==> config.mk <==
export PLATFORM = ihp-sg13g2
export DESIGN_NAME = dlx_mem_arbiter
export DESIGN_NICKNAME = d
export VERILOG_FILES = /design/src/rtl/dlx_mem_arb_pkg.sv /design/src/rtl/arb_wait_timer.sv /design/src/rtl/dlx_mem_arbiter.sv
export SDC_FILE = /design/constraint.sdc
export NUM_CORES = 1
export LEC_CHECK = 0
export ABC_AREA = 0
export ABC_CLOCK_PERIOD_IN_PS = 1200
export BUFFER_PORTS_ARGS = -buffer_cell sg13g2_buf_2
export CORE_MARGIN = 20
export CORE_UTILIZATION = 40
export DETAILED_ROUTE_END_ITERATION = 10
export GPL_TIMING_DRIVEN = 0
export HOLD_SLACK_MARGIN = 0.1
export PLACE_DENSITY = 0.66
export SYNTH_ARGS = -nofsm -noshare
export SYNTH_HDL_FRONTEND = slang
export SYNTH_SLANG_ARGS = --single-unit
==> constraint.sdc <==
create_clock -name CLK -period 1.2 [get_ports CLK]
set_input_delay 0.06 -clock CLK [delete_from_list [all_inputs] [get_ports CLK]]
set_output_delay 0.06 -clock CLK [all_outputs]
set_load 0.02 [all_outputs]
==> src/rtl/dlx_mem_arb_pkg.sv <==
// Shared types for the DLX unified-memory arbiter.
//   arb_state_t : arbiter FSM state
//   arb_src_t   : which DLX port owns the current access
package dlx_mem_arb_pkg;

    typedef enum logic [1:0] {
        IDLE    = 2'd0,
        GRANT_I = 2'd1,
        GRANT_D = 2'd2,
        RESP    = 2'd3
    } arb_state_t;

    typedef enum logic {
        SRC_I = 1'b0,
        SRC_D = 1'b1
    } arb_src_t;

endpackage

==> src/rtl/arb_wait_timer.sv <==
// Per-access wait timer for the memory arbiter.
// Loadable down-counter preset to TIMEOUT_CYCLES-1. It is loaded every cycle
// the arbiter idles and counts down while an access is outstanding, so
// expired_o rises on the TIMEOUT_CYCLES-th cycle of a grant.
//   clk_i, rst_ni : clock, asynchronous active-low reset
//   load_i        : reload preset
//   run_i         : count down (saturates at zero)
//   expired_o     : counter has reached zero
module arb_wait_timer #(
    parameter int TIMEOUT_CYCLES = 16
) (
    input  logic clk_i,
    input  logic rst_ni,
    input  logic load_i,
    input  logic run_i,
    output logic expired_o
);
    localparam int CW = $clog2(TIMEOUT_CYCLES);
    localparam logic [CW-1:0] PRESET = CW'(TIMEOUT_CYCLES - 1);

    logic [CW-1:0] cnt_q, cnt_d;

    always_comb begin
        cnt_d = cnt_q;
        if (load_i) begin
            cnt_d = PRESET;
        end else if (run_i && (cnt_q != '0)) begin
            cnt_d = cnt_q - 1'b1;
        end
    end

    always_ff @(posedge clk_i or negedge rst_ni) begin
        if (!rst_ni) begin
            cnt_q <= PRESET;
        end else begin
            cnt_q <= cnt_d;
        end
    end

    assign expired_o = (cnt_q == '0);

endmodule

==> src/rtl/dlx_mem_arbiter.sv <==
// Shares one rwmem port between the DLX fetch port (I_*) and load/store
// port (D_*). One access in flight at a time: IDLE picks a winner and
// registers its request, GRANT_x drives MEM_* until MEM_READY (or timeout),
// RESP pulses the winner's READY for one cycle.
//   CLK, RST          : clock, asynchronous active-low reset
//   I_ADDRESS/I_ENABLE -> I_READY/I_DATA          : fetch port
//   D_ADDRESS/D_ENABLE/D_READNOTWRITE/D_WDATA
//                     -> D_READY/D_RDATA          : load/store port
//   MEM_ADDRESS/MEM_ENABLE/MEM_READNOTWRITE/MEM_WDATA/MEM_WDATA_OE,
//   MEM_RDATA/MEM_READY                            : rwmem side
//   ARB_ERR           : sticky access-timeout flag, cleared only by reset
module dlx_mem_arbiter
    import dlx_mem_arb_pkg::*;
#(
    parameter int ADDRESS_SIZE   = 32,
    parameter int WORD_SIZE      = 32,
    parameter int TIMEOUT_CYCLES = 16,
    parameter int MAX_DATA_BURST = 4
) (
    input  logic                    CLK,
    input  logic                    RST,
    input  logic [ADDRESS_SIZE-1:0] I_ADDRESS,
    input  logic                    I_ENABLE,
    output logic                    I_READY,
    output logic [WORD_SIZE-1:0]    I_DATA,
    input  logic [ADDRESS_SIZE-1:0] D_ADDRESS,
    input  logic                    D_ENABLE,
    input  logic                    D_READNOTWRITE,
    input  logic [WORD_SIZE-1:0]    D_WDATA,
    output logic                    D_READY,
    output logic [WORD_SIZE-1:0]    D_RDATA,
    output logic [ADDRESS_SIZE-1:0] MEM_ADDRESS,
    output logic                    MEM_ENABLE,
    output logic                    MEM_READNOTWRITE,
    output logic [WORD_SIZE-1:0]    MEM_WDATA,
    output logic                    MEM_WDATA_OE,
    input  logic [WORD_SIZE-1:0]    MEM_RDATA,
    input  logic                    MEM_READY,
    output logic                    ARB_ERR
);
    localparam int BW = $clog2(MAX_DATA_BURST + 1);
    localparam logic [BW-1:0] BURST_MAX = BW'(MAX_DATA_BURST);

    arb_state_t              state_q, state_d;
    arb_src_t                src_q, src_d;
    logic [ADDRESS_SIZE-1:0] addr_q, addr_d;
    logic                    rnw_q, rnw_d;
    logic [WORD_SIZE-1:0]    wdata_q, wdata_d;
    logic [WORD_SIZE-1:0]    idata_q, idata_d;
    logic [WORD_SIZE-1:0]    drdata_q, drdata_d;
    logic [BW-1:0]           burst_q, burst_d;
    logic                    err_q, err_d;

    logic granted;
    logic tmr_expired;

    assign granted = (state_q == GRANT_I) || (state_q == GRANT_D);

    arb_wait_timer #(
        .TIMEOUT_CYCLES(TIMEOUT_CYCLES)
    ) u_wait_timer (
        .clk_i    (CLK),
        .rst_ni   (RST),
        .load_i   (state_q == IDLE),
        .run_i    (granted),
        .expired_o(tmr_expired)
    );

    always_comb begin
        state_d  = state_q;
        src_d    = src_q;
        addr_d   = addr_q;
        rnw_d    = rnw_q;
        wdata_d  = wdata_q;
        idata_d  = idata_q;
        drdata_d = drdata_q;
        burst_d  = burst_q;
        err_d    = err_q;

        case (state_q)
            IDLE: begin
                // Fetch wins when alone, or when data has had its full burst
                // while the fetch was kept waiting.
                if (I_ENABLE && (!D_ENABLE || (burst_q == BURST_MAX))) begin
                    state_d = GRANT_I;
                    src_d   = SRC_I;
                    addr_d  = I_ADDRESS;
                    rnw_d   = 1'b1;
                    burst_d = '0;
                end else if (D_ENABLE) begin
                    state_d = GRANT_D;
                    src_d   = SRC_D;
                    addr_d  = D_ADDRESS;
                    rnw_d   = D_READNOTWRITE;
                    wdata_d = D_WDATA;
                    if (!I_ENABLE) begin
                        burst_d = '0;
                    end else if (burst_q != BURST_MAX) begin
                        burst_d = burst_q + 1'b1;
                    end
                end
            end
            GRANT_I, GRANT_D: begin
                // A READY on the expiry cycle still counts as a normal completion.
                if (MEM_READY) begin
                    if (rnw_q) begin
                        if (src_q == SRC_I) begin
                            idata_d = MEM_RDATA;
                        end else begin
                            drdata_d = MEM_RDATA;
                        end
                    end
                    state_d = RESP;
                end else if (tmr_expired) begin
                    err_d   = 1'b1;
                    state_d = RESP;
                end
            end
            RESP: begin
                state_d = IDLE;
            end
            default: begin
                state_d = IDLE;
            end
        endcase
    end

    always_ff @(posedge CLK or negedge RST) begin
        if (!RST) begin
            state_q  <= IDLE;
            src_q    <= SRC_I;
            addr_q   <= '0;
            rnw_q    <= 1'b1;
            wdata_q  <= '0;
            idata_q  <= '0;
            drdata_q <= '0;
            burst_q  <= '0;
            err_q    <= 1'b0;
        end else begin
            state_q  <= state_d;
            src_q    <= src_d;
            addr_q   <= addr_d;
            rnw_q    <= rnw_d;
            wdata_q  <= wdata_d;
            idata_q  <= idata_d;
            drdata_q <= drdata_d;
            burst_q  <= burst_d;
            err_q    <= err_d;
        end
    end

    // Enables decode straight from the state register so reset drops them
    // asynchronously.
    assign MEM_ENABLE       = granted;
    assign MEM_WDATA_OE     = (state_q == GRANT_D) && !rnw_q;
    assign MEM_ADDRESS      = addr_q;
    assign MEM_READNOTWRITE = rnw_q;
    assign MEM_WDATA        = wdata_q;

    assign I_READY = (state_q == RESP) && (src_q == SRC_I);
    assign D_READY = (state_q == RESP) && (src_q == SRC_D);
    assign I_DATA  = idata_q;
    assign D_RDATA = drdata_q;
    assign ARB_ERR = err_q;

endmodule

==> impl_metrics.yaml <==
placement:
  place_congestion: 0.625
  dp.cells: 768
  hpwlAfterDp_um: 22000
  place.port_buffers: 267
run_status:
  violations: "fanout limit"
  status: "complete, but fails checks"
layout:
  final_cells: 975
  nets: 1099
  diodes: 0
  syn_to_final_growth_pct: 65.1
  drive_gt1_frac: 0.371
critical_path:
  reg2reg_depth: 7
  crit_type: "flop to flop"
  start_kind: "flop"
  worstPathMaxFanout: 8
  crit_arrival_ps: 1390
  end_kind: "flop"
  rr_endpoint: "MEM_ADDRESS[12]"
  r2r_start: "burst_q[2]"
  required_ps: 1440
  reg2reg_slack_ps: 40
grt:
  top_usage_layer: "Metal2"
  grt_pass1_wl_um: 46900
  grt_pass1_vias: 5897
  gr-total-overflow: 0
  grt_use_metal4: 0.00818
  antenna_found_initial: 0
  use_metal2: 0.255
  grtUsageTotal: 0.102
  grt_max_degree: 17
  use_metal3: 0.157
routing:
  drtAntennaViolNets: 0
  drc_errors: 0
  wl_per_cell_um: 34.1
  wirelength_um: 33300
  metal4_length_um: 1430
  vias: 5559
  dr.pass1.iters: 4
  vias_per_cell: 5.70
  drt_iter0_markers: 280
  metal3_length_um: 14100
  drt-metal2-wl_um: 17700
power:
  p_leak_nw: 724
  power.density_nw_per_um2: 1330
  ir_drop_uv: 12900
floorplan:
  ios: 268
  tapCellCount: 0
  die_h_um: 203
  fp.dieW_um: 203
  core_um2: 25800
  rows: 42
  initial_core_util: 0.413
  die-area_um2: 41300
logic_synthesis:
  ys_seq_area_frac: 0.644
  yosysMostFrequentCell: "dfrbpq_1"
  post_synth.cell_area_avg_um2: 23.5
  ys_ff_latch: 140
  ys_warn_count: 1
  synth.area.top_cells: "dfrbpq_1 64%, mux2_1 17%, a22oi_1 3.5%"
  synth_cells: 454
  synthFlopType: "dfrbpq_1"
  syn_nets: 588
  netlist_top_cells_count: "140 x dfrbpq_1, 97 x mux2_1, 39 x a21oi_1, 39 x nand2_1, 37 x inv_1"
  yosys.area.top_type_share: 0.644
  ys_types: 25
  synth_area_um2: 10700
  yosys.area.top_type: "dfrbpq_1"
timing:
  fin_crit_sh: 0.964
  clock_skew_ps: 5.90
  timing_hold_violations_final: 0
  fmax_mhz: 864
  worst_pin_slew_ps: 258
  setup_viol: 0
  rsz0062_at_grt: "true"
  drv_fanout: 1
  hold_slack_ps: 161
  period_needed_ps: 1160
  slew_headroom: 0.897
  maxSlewViolCount: 0
hold_path:
  hold_depth: 6
  min_to: "MEM_ADDRESS[2]"
  min-delay-start: "I_ENABLE"
  min_path_type: "input pin to flop"
clock_network:
  clkLatencyLatePin_ps: 370
  cts-root-buf: "buf_8"
  cts.reportedPaths.clkPinSlew_ps: 30
  numCtsBuffers: 49
  cts_tree: "built"
  clock_sinks: 140
  cts_htree_levels: 5
  cts_max_path_buffers: 3
job:
  maxCapViolations: 0
## kinds of logic (layout without fill, tap and decap cells)
kind of cell              count (synthesis)  after routing  share of synthesized area
and+or+nand+nor                          65             65                     0.0501
DFF                                     140            140                      0.644
xor gates and xnor gates                  1              1                    0.00136
AOI/OAI and AO/OA                        83             83                     0.0777
muxes                                    97             97                      0.165
buffers and inverters                    68            589                     0.0621
## power by group
group	internal (mW)	switching (mW)	total, mW
logic	3.78	3.69	7.48
registers	9.49	0.822	10.3
clock network	3.98	1.71	5.69
## layout make-up
cell class / count / area [um^2]
plain buffers: 31 / 515
clock buffers: 49 / 1500
clock inverters: 12 / 65.3
fillers: 1060 / 8240
inverters: 37 / 201
multi-input cells: 246 / 3150
flip-flops and latches: 140 / 6860
repair buffers: 460 / 5300
## per-stage QoR
step | worst slack (ps) | area (um^2) | power (mW) | TNS, ps | util
floorplan | 18.6 | 10700 | 14.1 | 0 | -
global placement | -788 | 13100 | 16.7 | -100970 | 0.506
detailed placement | -345 | 13400 | 17.0 | -17640 | 0.520
CTS | -0.791 | 17300 | 23.1 | -0.791 | 0.671
global route | -36.1 | 17600 | 24.4 | -125 | 0.681
finish | 43.2 | 17600 | 23.5 | 0 | 0.681
## sequential cells by signal (all words and copies together) (netlist names), 2 cells and up
register,cells
D_RDATA,32
I_DATA,32
MEM_ADDRESS,32
MEM_WDATA,32
u_wait_timer.cnt_q,4
burst_q,3
state_q,2
## placed cells by master (no fill, tap or decap), drive strengths merged
master | Yosys | layout
nand3b | 1 | 1
buf | 31 | 407
and4 | 2 | 2
dlygate4sd3 | 0 | 133
xor2 | 1 | 1
nor3 | 4 | 4
a21o | 4 | 4
a21oi | 39 | 39
nand2 | 39 | 39
nand4 | 1 | 1
nand3 | 1 | 1
or4 | 1 | 1
mux2 | 97 | 97
nor2 | 8 | 8
and2 | 1 | 1
or2 | 2 | 2
nor2b | 4 | 4
dfrbpq | 140 | 140
inv | 37 | 49
nand2b | 1 | 1
a22oi | 34 | 34
o21ai | 6 | 6
## per-layer routing
| layer | up-vias | part of all wire |
|---|---|---|
| Metal5 | - | 0.00018 |
| Metal4 | 2 | 0.043 |
| Metal3 | 168 | 0.42 |
| Metal2 | 2669 | 0.53 |
| Metal1 | 2720 | - |
## how the worst max path moves through the flow
stage                    start               to  slack (ps)  cells past startpoint
floorplan           state_q[1]        I_DATA[0]          20                      6
global placement           RST     MEM_WDATA[3]        -790                      1
detailed placement  state_q[1]    MEM_WDATA[25]        -340                     10
CTS                 state_q[0]    MEM_WDATA[25]        -0.8                     10
global route        burst_q[2]  MEM_ADDRESS[12]         -40                      7
finish              burst_q[2]  MEM_ADDRESS[12]          40                      7
## worst max-delay path: stages (launching register included)
cell      delay (ps)
dfrbpq_1         200
nor2b_2          150
a21o_1           130
buf_4            110
buf_2             90
buf_2            140
a21oi_1          120
a22oi_1           90
## timing repair
item                                    CTS  global route
endpoints found under the setup margin  109            93
hold endpoints to repair                135             0
setup buffers                             5             9
resized for setup                        30            24
hold buffers                            133             0
pin swaps                                 3             5
Power figures use the tool's default switching activity.
